## src/rtl/bip_pkg.sv

```systemverilog
// Shared definitions for the BIP control unit: opcodes, FSM states,
// accumulator source selects and the decoded control word.
package bip_pkg;

  localparam logic [4:0] OP_HLT  = 5'b00000;
  localparam logic [4:0] OP_STO  = 5'b00001;
  localparam logic [4:0] OP_LD   = 5'b00010;
  localparam logic [4:0] OP_LDI  = 5'b00011;
  localparam logic [4:0] OP_ADD  = 5'b00100;
  localparam logic [4:0] OP_ADDI = 5'b00101;
  localparam logic [4:0] OP_SUB  = 5'b00110;
  localparam logic [4:0] OP_SUBI = 5'b00111;
  localparam logic [4:0] OP_JMP  = 5'b01000;
  localparam logic [4:0] OP_BZ   = 5'b01001;

  localparam logic [1:0] SEL_RAM = 2'd0;
  localparam logic [1:0] SEL_IMM = 2'd1;
  localparam logic [1:0] SEL_ALU = 2'd2;

  typedef enum logic [2:0] {
    ST_FETCH,
    ST_DECODE,
    ST_EXEC,
    ST_MEM,
    ST_HALT
  } state_t;

  typedef enum logic [2:0] {
    CLS_NOP,
    CLS_IMM,
    CLS_MEM,
    CLS_STORE,
    CLS_HALT,
    CLS_BRANCH
  } op_class_t;

  // cond marks a branch that is taken only when the accumulator is zero
  typedef struct packed {
    logic [1:0] sel_a;
    logic       sel_b;
    logic       op_sub;
    op_class_t  cls;
    logic       cond;
  } ctrl_t;

endpackage

```

## src/rtl/bip_decoder.sv

```systemverilog
// Opcode to control-word mapping. JMP/BZ decode only when BIP_BRANCH_EN is
// defined; otherwise they fall through to NOP like any undefined opcode.
module bip_decoder
  import bip_pkg::*;
(
  input  logic [4:0] opcode,
  output ctrl_t      ctrl
);

  always_comb begin
    ctrl = '{sel_a: SEL_RAM, sel_b: 1'b0, op_sub: 1'b0, cls: CLS_NOP, cond: 1'b0};
    case (opcode)
      OP_HLT:  ctrl.cls = CLS_HALT;
      OP_STO:  ctrl.cls = CLS_STORE;
      OP_LD:   ctrl.cls = CLS_MEM;
      OP_LDI: begin
        ctrl.cls   = CLS_IMM;
        ctrl.sel_a = SEL_IMM;
      end
      OP_ADD: begin
        ctrl.cls   = CLS_MEM;
        ctrl.sel_a = SEL_ALU;
      end
      OP_ADDI: begin
        ctrl.cls   = CLS_IMM;
        ctrl.sel_a = SEL_ALU;
        ctrl.sel_b = 1'b1;
      end
      OP_SUB: begin
        ctrl.cls    = CLS_MEM;
        ctrl.sel_a  = SEL_ALU;
        ctrl.op_sub = 1'b1;
      end
      OP_SUBI: begin
        ctrl.cls    = CLS_IMM;
        ctrl.sel_a  = SEL_ALU;
        ctrl.sel_b  = 1'b1;
        ctrl.op_sub = 1'b1;
      end
`ifdef BIP_BRANCH_EN
      OP_JMP:  ctrl.cls = CLS_BRANCH;
      OP_BZ: begin
        ctrl.cls  = CLS_BRANCH;
        ctrl.cond = 1'b1;
      end
`endif
      default: ctrl.cls = CLS_NOP;
    endcase
  end

endmodule

```

## src/rtl/bip_control_unit.sv

```systemverilog
// BIP instruction sequencer: PC, IR and the FETCH/DECODE/EXEC/MEM/HALT FSM.
// Optional BIP_BRANCH_EN adds the acc_zero port and JMP/BZ.
module bip_control_unit
  import bip_pkg::*;
#(
  parameter int PC_W     = 11,
  parameter int INSTR_W  = 16,
  parameter int RESET_PC = 0
) (
  input  logic               clk,
  input  logic               rst_n,
  input  logic [INSTR_W-1:0] instr_data,
  input  logic               instr_valid,
`ifdef BIP_BRANCH_EN
  input  logic               acc_zero,
`endif
  output logic [PC_W-1:0]    address_output,
  output logic               instr_req,
  output logic [PC_W-1:0]    operand,
  output logic [1:0]         sel_a,
  output logic               sel_b,
  output logic               op_sub,
  output logic               wr_acc,
  output logic               rd_ram,
  output logic               wr_ram,
  output logic               halted
);

  state_t             state;
  logic [INSTR_W-1:0] ir;
  logic [PC_W-1:0]    pc;
  ctrl_t              ctrl;
  logic               zero_flag;

`ifdef BIP_BRANCH_EN
  assign zero_flag = acc_zero;
`else
  assign zero_flag = 1'b0;
`endif

  bip_decoder u_decoder (
    .opcode (ir[INSTR_W-1:PC_W]),
    .ctrl   (ctrl)
  );

  assign address_output = pc;
  assign operand        = ir[PC_W-1:0];

  // Strobes are registered one edge ahead so each is high for exactly the
  // EXEC or MEM cycle it belongs to; the default clears them every edge.
  always_ff @(posedge clk) begin
    if (!rst_n) begin
      state     <= ST_FETCH;
      pc        <= PC_W'(RESET_PC);
      ir        <= '0;
      instr_req <= 1'b1;
      sel_a     <= SEL_RAM;
      sel_b     <= 1'b0;
      op_sub    <= 1'b0;
      wr_acc    <= 1'b0;
      rd_ram    <= 1'b0;
      wr_ram    <= 1'b0;
      halted    <= 1'b0;
    end else begin
      sel_a  <= SEL_RAM;
      sel_b  <= 1'b0;
      op_sub <= 1'b0;
      wr_acc <= 1'b0;
      rd_ram <= 1'b0;
      wr_ram <= 1'b0;
      case (state)
        ST_FETCH: begin
          if (instr_valid) begin
            ir        <= instr_data;
            instr_req <= 1'b0;
            state     <= ST_DECODE;
          end
        end
        ST_DECODE: begin
          state <= ST_EXEC;
          case (ctrl.cls)
            CLS_IMM: begin
              wr_acc <= 1'b1;
              sel_a  <= ctrl.sel_a;
              sel_b  <= ctrl.sel_b;
              op_sub <= ctrl.op_sub;
            end
            CLS_STORE: wr_ram <= 1'b1;
            CLS_MEM:   rd_ram <= 1'b1;
            CLS_HALT:  halted <= 1'b1;
            default: ;
          endcase
        end
        ST_EXEC: begin
          case (ctrl.cls)
            CLS_MEM: begin
              state  <= ST_MEM;
              wr_acc <= 1'b1;
              sel_a  <= ctrl.sel_a;
              sel_b  <= ctrl.sel_b;
              op_sub <= ctrl.op_sub;
            end
            CLS_HALT: state <= ST_HALT;
            CLS_BRANCH: begin
              pc        <= (!ctrl.cond || zero_flag) ? operand : pc + 1'b1;
              instr_req <= 1'b1;
              state     <= ST_FETCH;
            end
            default: begin
              pc        <= pc + 1'b1;
              instr_req <= 1'b1;
              state     <= ST_FETCH;
            end
          endcase
        end
        ST_MEM: begin
          pc        <= pc + 1'b1;
          instr_req <= 1'b1;
          state     <= ST_FETCH;
        end
        ST_HALT: ;
        default: begin
          instr_req <= 1'b1;
          state     <= ST_FETCH;
        end
      endcase
    end
  end

endmodule

```

## config.mk

```make
export PLATFORM = ihp-sg13g2
export DESIGN_NAME = bip_control_unit
export DESIGN_NICKNAME = d
export VERILOG_FILES = /design/src/rtl/bip_pkg.sv /design/src/rtl/bip_decoder.sv /design/src/rtl/bip_control_unit.sv
export SDC_FILE = /design/constraint.sdc
export NUM_CORES = 1
export LEC_CHECK = 0
export BUFFER_PORTS_ARGS = -buffer_cell sg13g2_buf_4
export CORE_MARGIN = 20
export CORE_UTILIZATION = 45
export DETAILED_ROUTE_END_ITERATION = 10
export PLACE_DENSITY_LB_ADDON = 0.08
export SYNTH_ARGS = -nofsm -noshare
export SYNTH_HDL_FRONTEND = slang
export SYNTH_SLANG_ARGS = --single-unit
```

## constraint.sdc

```tcl
create_clock -name clk -period 1.5 [get_ports clk]
set_clock_uncertainty 0.1 [all_clocks]
set_input_delay 0.075 -clock clk [delete_from_list [all_inputs] [get_ports clk]]
set_output_delay 0.075 -clock clk [all_outputs]
set_load 0.01 [all_outputs]
```

; ---- Word-level counts from Yosys, hierarchy flattened
; Index checks and enable logic that the tools add are counted.
; Widths: inputs -> output; s select.
[word_totals]
wordCells = 73
input_bits = 19
out_inout_bits = 31
regBits = 39
[classes]
n_eq_ne = 18
n_mux = 25
add_sub_neg = 1
reduce_logical = 16
bitwise = 2
[ops]
columns = operator, n
row1 = $pmux 11 s2, 2
row2 = $pmux 3 s4, 2
row3 = $eq 5x3->1 const B, 4
row4 = $eq 3x2->1 const B, 4
row5 = $add 11x1->11 const B, 1
row6 = $mux 1, 11
row7 = $eq 5x2->1 const B, 2
row8 = $reduce_and 2->1, 5
row9 = $eq 3x3->1 const B, 3
row10 = $pmux 2 s2, 2
row11 = $reduce_or 2->1, 4
row12 = $eq 3x1->1 const B, 2
row13 = $pmux 1 s2, 3
row14 = $pmux 3 s2, 1
row15 = $reduce_or 3->1, 2
row16 = $eq 5x1->1 const B, 1
row17 = $logic_not 5->1, 1
row18 = $mux 2, 2
row19 = $ne 2x2->1 const B, 2
row20 = $reduce_or 4->1, 1
row21 = $logic_not 3->1, 1
row22 = $mux 3, 1
row23 = $pmux 1 s3, 1
row24 = $reduce_and 3->1, 1
row25 = other kinds (2), 3

; ---- Depth between registers and ports, before layout
; Gate-level depths: netlist of the first run.
[depth]
word_depth = 7
ltp_mapped = 7
mapped_depth_nobuf = 4

; ---- Cells and area by module
; Synthesis of the first run repeated with hierarchy kept, for this count alone.
[unflattened]
cells_unflattened = 227
hier_area_um2 = 3871.6
[by_module_without_submodules]
columns = module, cells_per_inst, area_each_um2, seq_area_each_um2, n_inst
row1 = bip_control_unit, 214, 3731.8, 1910.6, 1
row2 = bip_decoder, 13, 139.7, 0.0, 1

; ---- Worst setup path before layout of the first run
; Ideal clock, no wire load.
[synth_path]
path_type = register to register
from = reg state[1]
to = reg pc[10], in the netlist address_output[10]
setup_ns = 0.118
path_buffers = 1
period_less_slack_ns = 1.225
slack_ns = 0.275
required_ns = 1.282
path_stages_with_launch = 6
arrival_ns = 1.007
path_cell_list = dfrbpq_1 > buf_8 > nand3b_1 > nor4_2 > nand4_1 > mux2_1
[synth_via]
elab_chain_len = 3
word_cells_on_any_way = 6
cone_classes = 3 x eq/ne / 1 x mux / 2 x reduce/logical
[synth_rtl]
columns = item, line_no
row1 = "start, declared", bip_control_unit.sv:29  ; state_t state;
row2 = "start signal, assigned", bip_control_unit.sv:53  ; state <= ST_FETCH;
row3 = "start signal, assigned", bip_control_unit.sv:76  ; state <= ST_DECODE;
row4 = "start signal, assigned", bip_control_unit.sv:80  ; state <= ST_EXEC;
row5 = $eq 3x2->1, bip_control_unit.sv:71  ; case (state)
row6 = $ne 2x2->1 (no source line) or $reduce_bool 2->1 (tied branches), n/a
row7 = $reduce_and 2->1 (no source line), n/a
row8 = "end signal, assigned", bip_control_unit.sv:105  ; pc <= (!ctrl.cond || zero_flag) ? operand : pc + 1'b1;
row9 = "end signal, assigned", bip_control_unit.sv:110  ; pc <= pc + 1'b1;
row10 = "end signal, assigned", bip_control_unit.sv:117  ; pc <= pc + 1'b1;
row11 = "end, declared", bip_control_unit.sv:31  ; logic [PC_W-1:0] pc;
; Several ways; a longest one is shown, not always the timed one.
; A chain may end at the register's enable or synchronous reset.

; ---- Worst setup path after layout of the first run
[layout_path]
from = reg ir[11]
to = reg state[0]
[layout_via]
elab_chain_len = 6
word_cells_on_any_way = 15
cone_classes = 9 x eq/ne / 3 x mux / 3 x reduce/logical
[layout_rtl]
columns = item, line_no
row1 = "start, declared", bip_control_unit.sv:30  ; logic [INSTR_W-1:0] ir;
row2 = "start signal, assigned", bip_control_unit.sv:74  ; ir <= instr_data;
row3 = $eq 5x2->1 or $eq 5x3->1 (tied branches), bip_decoder.sv:12  ; case (opcode)
row4 = $reduce_or 3->1 (no source line), n/a
row5 = $pmux 3 s4 (*), bip_decoder.sv:12
row6 = $eq 3x3->1 or $eq 3x2->1 (tied branches), bip_control_unit.sv:95  ; case (ctrl.cls)
row7 = $pmux 3 s2 (*), bip_control_unit.sv:95
row8 = $pmux 3 s4 (*), bip_control_unit.sv:71
row9 = "end signal, assigned", bip_control_unit.sv:76
row10 = "end signal, assigned", bip_control_unit.sv:97  ; state <= ST_MEM;
row11 = "end signal, assigned", bip_control_unit.sv:103  ; CLS_HALT: state <= ST_HALT;
; Every way passes the cells marked *; elsewhere a longest branch is shown, timed or not.

==> key figures, run 1 <==
Final layout
  • Most frequent cells in the layout: buf_4 (59), dfrbpq_1 (39), tiehi (39)
  • Multi-input gate area: 1248 um2
  • Ant. Diodes: 0
  • Most common cell after layout, fill and taps aside: buf_4
  • Total Nets Final: 291
  • Layout cell share with drive strength beyond 1: 22.88%
  • Area Overhead vs Synth: 35.39%
  • Finished Layout Cells: 271
  • FF/Latch Area: 1911 um2
  • FILL cells: 372

Setup path
  • Delay-heaviest family, CP: simple AND/OR/NAND/NOR gates
  • Startpoint types: flop
  • Crit end category: flop
  • Crit path max-delay cell type: dfrbpq_1
  • WP data required: 1.51 ns
  • Crit path max fanout: 8
  • Worst Path Arrival: 1.25 ns
  • CP peak stage delay: 0.23 ns
  • Cell Chain, Critical Path: nor4_2 -> buf_1 -> nand3_1 -> o21ai_1 -> and2_1
  • Crit path buf inv count: 1
  • Crit path kind: flop to flop

Logic synthesis
  • Synth top area cells: dfrbpq_1 (57%), mux2_1 (11%), and2_1 (7.9%)
  • Sequential share of the synthesized area: 57.07%
  • Simple-Gate Fraction of Synth Area: 21.52%
  • Syn avg cell area: 19.35 um2
  • Post-synthesis xor/xnor area fraction: 3.035%
  • Yosys cell types: 24
  • Cell taking the most area after synthesis: dfrbpq_1
  • Post-synthesis mux area share: 10.84%
  • Compound-Gate Fraction of Synth Area: 1.897%
  • Largest family of logic cells by synthesized area: simple AND/OR/NAND/NOR gates
  • Syn. warnings: 1
  • FF+latch count, synth: 39
  • Yosys top cell area share: 57.07%
  • Instance count of the mapped netlist: 173
  • Post-Syn Area: 3348 um2

GRT
  • Grt total ovfl: 0
  • Metal2 usage: 12.74%
  • First-pass GRT wire length: 8510 um
  • Metal4 Usage GRT: 0%
  • GRT Max-Usage Layer: Metal2
  • Total track usage: 4.966%
  • Pin count of the biggest net entering global routing: 9
  • Vias in the first global route: 1364
  • Initial antenna violation count: 0
  • Metal3 Track Usage GR: 7.768%

Drt
  • DR iter-0 viols: 38
  • Via density: 4.705
  • Number of remaining DRC errors: 0
  • Metal2 wire length: 3067 um
  • Total routed wirelength: 5444 um
  • Detailed-route via count: 1275
  • Wire per inst: 20.09 um
  • 1st-pass router iterations: 4
  • Metal3 WL: 2353 um
  • Remaining antenna violation count: 0
  • Metal4 Routed Length: 23 um

Die
  • Die X: 126.3 um
  • Die height: 126.3 um
  • Core ar.: 7145 um2
  • Starting Density: 46.85%
  • Tapcells: 0
  • Num ports: 50
  • Std cell rows: 22
  • Die Area: 15940 um2

Timing
  • Final hold vios: 0
  • Max-fanout violation count: 0
  • RSZ-0062 raised after global routing: no
  • Slew Viols, Final: 0
  • WHS: 0.01094 ns
  • Fmax achieved: 801.7 MHz
  • Setup Viol. Count Final: 0
  • Final min period: 1.247 ns
  • Final period utilization: 83.16%
  • Slew @ Worst Pin: 0.2419 ns
  • Max-slew headroom: 90.35%
  • Total Neg Setup Slack: 0 ns

CTS
  • Clock sink count: 39
  • Htree depth: 3
  • CTS clk-pin slew, worst paths: 0.04 ns
  • CTS Buffer Depth: 2
  • CTS tree: built
  • CTS Buf Count: 9
  • Post-CTS sizing: 0
  • Root Buffer: buf_4
  • Worst-skew pair later-pin latency: 0.22 ns

Power and ir drop
  • Leak: 0.1923 uW
  • Pwr dens: 471.7 nW/um2
  • Max IR drop VDD: 3.928 mV

Min path
  • Worst Hold Class: primary input to flop

Placement
  • Post-Place Cells: 254
  • Post-detail-place hpwl: 4281 um
  • Port buffer count: 49
  • Gpl congestion: 0.4979

Outcome
  • Status: completed

Run
  • Max cap viols: 0
-- Yosys cell counts --
master and count:
buf_2 1, xnor2_1 2, tiehi 1, nor2_1 7, nor4_2 2, a21oi_1 5
nand3_1 5, buf_8 1, nor3_1 4, and3_1 3, or2_1 1, xor2_1 5
nand3b_1 3, and2_1 29, dfrbpq_1 39, nor4_1 4, inv_1 6, nor2b_1 6
nand2b_1 4, nand4_1 3, buf_1 16, o21ai_1 2, nand2_1 4, mux2_1 20
-- per-layer routing --
layer	vias up	share of wire (%)
Metal2	512	56
Metal5	-	0
Metal4	0	0.42
Metal1	753	-
Metal3	10	43
-- path summary, 6_finish.rpt --
path | start | endpoint | slack [ns] | depth (start not counted)
setup / recovery | ir[11]$_SDFFE_PN0P_ | state[0]$_SDFFE_PN0P_ | 0.25 | 5
hold / removal | instr_data[4] | ir[4]$_SDFFE_PN0P_ | 0.01 | 3
setup reg to reg | ir[11]$_SDFFE_PN0P_ | state[0]$_SDFFE_PN0P_ | 0.25 | 5
hold reg to reg | halted$_SDFFE_PN0P_ | halted$_SDFFE_PN0P_ | 0.19 | 2
-- power by group --
| part | internal (uW) | switching, uW |
|---|---|---|
| clock network | 222 | 223 |
| logic | 130 | 86.4 |
| registers | 1460 | 20.7 |
-- worst min-delay path: cells and delay by family --
family                 cells  cell delay, ns
multiplexers               1            0.10
AND/OR/NAND/NOR            1            0.07
buffers and inverters      1            0.06
-- registers in the layout (all words and copies together), names as in the netlist --
signal / flops
address_output: 11
halted: 1
instr_req: 1
ir: 16
op_sub: 1
rd_ram: 1
sel_a: 2
sel_b: 1
state: 3
wr_acc: 1
wr_ram: 1
-- cell type report --
cell class / instances / share of cell area [%]
Multi-Input combinational cell: 109 / 27.54
Inverter: 6 / 0.7206
Clock buffer: 9 / 2.882
Tie cell: 39 / 6.245
Timing Repair Buffer: 68 / 20.34
Sequential cell: 39 / 42.15
Clock inverter: 1 / 0.1201
-- what timing repair did --
item                                   in CTS  in global routing
hold buffers                                1                  6
setup buffers                               0                  0
endpoints found under the hold margin       2                  6
-- per-stage QoR --
step	instance area, um2	utilization, %	total power [uW]	worst slack, ns
6_report	4532	63.43	2138	0.2526
5_1_grt	4532	63.43	2217	0.1826
4_1_cts	4434	62.06	2148	0.2579
3_5_place_dp	4282	59.93	1700	0.2775
3_3_place_gp	4282	59.93	1699	0.2502
2_1_floorplan	3623	-	1621	0.2749
-- kinds of logic after synthesis --
logic type             Yosys count
AND/OR/NAND/NOR                 75
flip-flops                      39
buffers and inverters           24
multiplexers                    20
AO/OA/AOI/OAI                    7
XOR/XNOR                         7
other                            1
Power figures use the tool's default switching activity.
==> run 2, diff against run 1 <==
- clock period: 1.5 -> 1.1 ns (I/O delays scaled with it)
==> run 2 against run 1 <==
Net effect:
- flip-flop and latch count unchanged
- critical path depth unchanged
- maximum frequency rose by 15%
- combinational power is 83% higher
- setup slack got worse by 0.24 ns
- design area grew 10%
- cell count increased by 12%
- power grew 41%
- global-route usage rose by 0.36 points
- count of clock-buffer cells in the layout stayed put
- largest cell class unchanged
- highest routed layer unchanged
==> key figures, run 2 (synthesis gave the netlist of run 1 again) <==
Drt
  • Number of remaining DRC errors: 0 (unchanged)
  • Wire per inst: 19.15 um (-4.6%)
  • Detailed-route via count: 1364 (+7.0%)
  • Total routed wirelength: 5823 um (+7.0%)
  • 1st-pass router iterations: 4 (unchanged)
  • Via density: 4.487 (-4.6%)
  • Remaining antenna violation count: 0 (unchanged)
  • DR iter-0 viols: 27 (-29%)

CTS
  • Root Buffer: buf_4
  • Clock sink count: 39 (unchanged)
  • CTS clk-pin slew, worst paths: 0.04 ns (about the same)
  • Htree depth: 3 (unchanged)
  • CTS tree: built
  • CTS Buffer Depth: 2 (unchanged)
  • CTS Buf Count: 9 (unchanged)
  • Worst-skew pair later-pin latency: 0.22 ns (about the same)

Timing
  • Slew @ Worst Pin: 0.2297 ns (-0.01219 ns)
  • Setup Viol. Count Final: 0 (unchanged)
  • Fmax achieved: 918.3 MHz (+15%)
  • Total Neg Setup Slack: 0 ns (unchanged)
  • Max-slew headroom: 90.84% (+0.49 points)
  • Final hold vios: 0 (unchanged)
  • RSZ-0062 raised after global routing: yes
  • Final min period: 1.089 ns (-0.1585 ns)
  • Max-fanout violation count: 0 (unchanged)
  • Final period utilization: 98.99% (+16 points)
  • Slew Viols, Final: 0 (unchanged)

Setup path
  • Crit end category: flop
  • Reg-to-Reg End: address_output[6]$_SDFFE_PN0P_
  • Worst R2R Start: address_output[5]$_SDFFE_PN0P_
  • Worst Path Arrival: 1.09 ns (-0.16 ns)
  • R2r setup slk: 0.01 ns (-0.24 ns)
  • CP peak stage delay: 0.21 ns (-0.02 ns)
  • WP data required: 1.10 ns (-0.41 ns)
  • Cell Chain, Critical Path: nand4_1 -> nor4_2 -> buf_2 -> xor2_1 -> and2_1
  • Crit path max fanout: 4 (-4)
  • Crit path kind: flop to flop
  • Crit path max-delay cell type: nor4_2
  • Startpoint types: flop
  • Worst r2r path cells: 5 (unchanged)

Power and ir drop
  • Flop pwr share: 66.8% (-2.3 points)
  • Max IR drop VDD: 5.533 mV (+41%)
  • Logic gate share of total power: 13.2% (+3.1 points)
  • Sw Share: 15.59% (+0.17 points)
  • Net Switching: 468.8 uW (+42%)
  • Leak: 0.1745 uW (-9.2%)
  • Clk pwr share: 20.0% (-0.8 points)
  • Internal power: 2539 uW (+40%)
  • Pwr dens: 601.8 nW/um2 (+28%)

Placement
  • Port buffer count: 49 (unchanged)
  • Post-detail-place hpwl: 4359 um (+1.8%)
  • Post-Place Cells: 271 (+6.7%)
  • Gpl congestion: 0.5081 (+2.0%)

Final layout
  • Reg with most FFs: ir
  • Area Overhead vs Synth: 49.32%
  • Max FFs per register: 16 (unchanged)
  • Ant. Diodes: 0 (unchanged)
  • Finished Layout Cells: 304 (+12%)
  • Most common cell after layout, fill and taps aside: buf_4
  • Total Nets Final: 324 (+11%)
  • Most frequent cells in the layout: buf_4 (60), tiehi (39), dfrbpq_1 (37)
  • Layout cell share with drive strength beyond 1: 26.97% (+4.1 points)

Die
  • Core ar.: 7145 um2 (unchanged)
  • Die X: 126.3 um (unchanged)
  • Starting Density: 46.85% (unchanged)
  • Die height: 126.3 um (unchanged)
  • Num ports: 50 (unchanged)
  • Tapcells: 0 (unchanged)
  • Die Area: 15940 um2 (unchanged)
  • Std cell rows: 22 (unchanged)

GRT
  • Vias in the first global route: 1481 (+8.6%)
  • First-pass GRT wire length: 9216 um (+8.3%)
  • Total track usage: 5.328% (+0.36 points)
  • Pin count of the biggest net entering global routing: 9 (unchanged)
  • Initial antenna violation count: 0 (unchanged)
  • Grt total ovfl: 0 (unchanged)

Outcome
  • Status: completed

Min path
  • Worst Hold Class: primary input to flop
  • Cell depth of the worst hold path: 5 (+2)
  • HP Start: instr_valid
  • Worst Hold End: instr_req$_SDFFE_PN1P_

Run
  • Max cap viols: 0 (unchanged)
## run 2: routing by layer
| layer | routed length, um | GRT usage (%) |
|---|---|---|
| Metal2 | 3391 | 14.18 |
| Metal3 | 2423 | 7.948 |
| Metal4 | 8 | 0 |
| Metal5 | 0 | 0 |
## run 2: repair_timing
| action | CTS | global route |
|---|---|---|
| resized for setup | 1 | 23 |
| hold buffers | 17 | 0 |
| pin swaps | 2 | 11 |
| setup buffers | 2 | 4 |
| setup endpoints to repair | 4 | 30 |
| endpoints found under the hold margin | 17 | 0 |
## run 2: worst max path at each step
stage / depth (start not counted) / end / slack, ns / startpoint
2_1_floorplan: 5 / address_output[10]$_SDFFE_PN0P_ / -0.08 / state[1]$_SDFFE_PN0P_
3_3_place_gp: 5 / state[0]$_SDFFE_PN0P_ / -0.01 / ir[11]$_SDFFE_PN0P_
3_5_place_dp: 5 / state[0]$_SDFFE_PN0P_ / 0.01 / ir[11]$_SDFFE_PN0P_
4_1_cts: 5 / address_output[6]$_SDFFE_PN0P_ / -0.0004 / state[1]$_SDFFE_PN0P_
5_1_grt: 5 / address_output[6]$_SDFFE_PN0P_ / -0.08 / address_output[5]$_SDFFE_PN0P_
6_report: 5 / address_output[6]$_SDFFE_PN0P_ / 0.01 / address_output[5]$_SDFFE_PN0P_
## run 2: area by class of cell
| class | count | area (um2) |
|---|---|---|
| clock buffers | 9 | 130.6 |
| clock inverters | 1 | 5.443 |
| fillers | 323 | 2146 |
| inverters | 6 | 32.66 |
| multi-input cells | 109 | 1315 |
| flip-flops and latches | 39 | 1914 |
| tie cells | 39 | 283.0 |
| repair buffers | 101 | 1317 |
## run 2: worst max-delay path, delay by kind of cell (launching register included)
family / cells / cell delay, ns
xor gates and xnor gates: 1 / 0.10
buffers and inverters: 1 / 0.14
DFF: 1 / 0.19
and+or+nand+nor: 3 / 0.45
## run 2: stage by stage
| stage | utilization, % | hold slack [ns] | power (uW) | instance area [um2] | setup WS (ns) |
|---|---|---|---|---|---|
| floorplan | - | 0.1223 | 2214 | 3631 | -0.07969 |
| global placement | 61.63 | 0.1498 | 2328 | 4404 | -0.01110 |
| detailed placement | 61.63 | 0.1501 | 2331 | 4404 | 0.01088 |
| CTS | 67.65 | 0.1389 | 2978 | 4834 | -0.0004368 |
| global route | 69.96 | 0.1354 | 3112 | 4999 | -0.08454 |
| finish | 69.96 | 0.1319 | 3008 | 4999 | 0.01106 |
## run 2: power groups by stage
stage | registers (uW) | clock network [uW] | logic (uW)
after floorplan | 2030 | 0 | 184
after global placement | 2030 | 0 | 297
after detailed placement | 2030 | 0 | 299
after CTS | 2010 | 627 | 342
after global routing | 2010 | 668 | 431
final | 2010 | 600 | 398
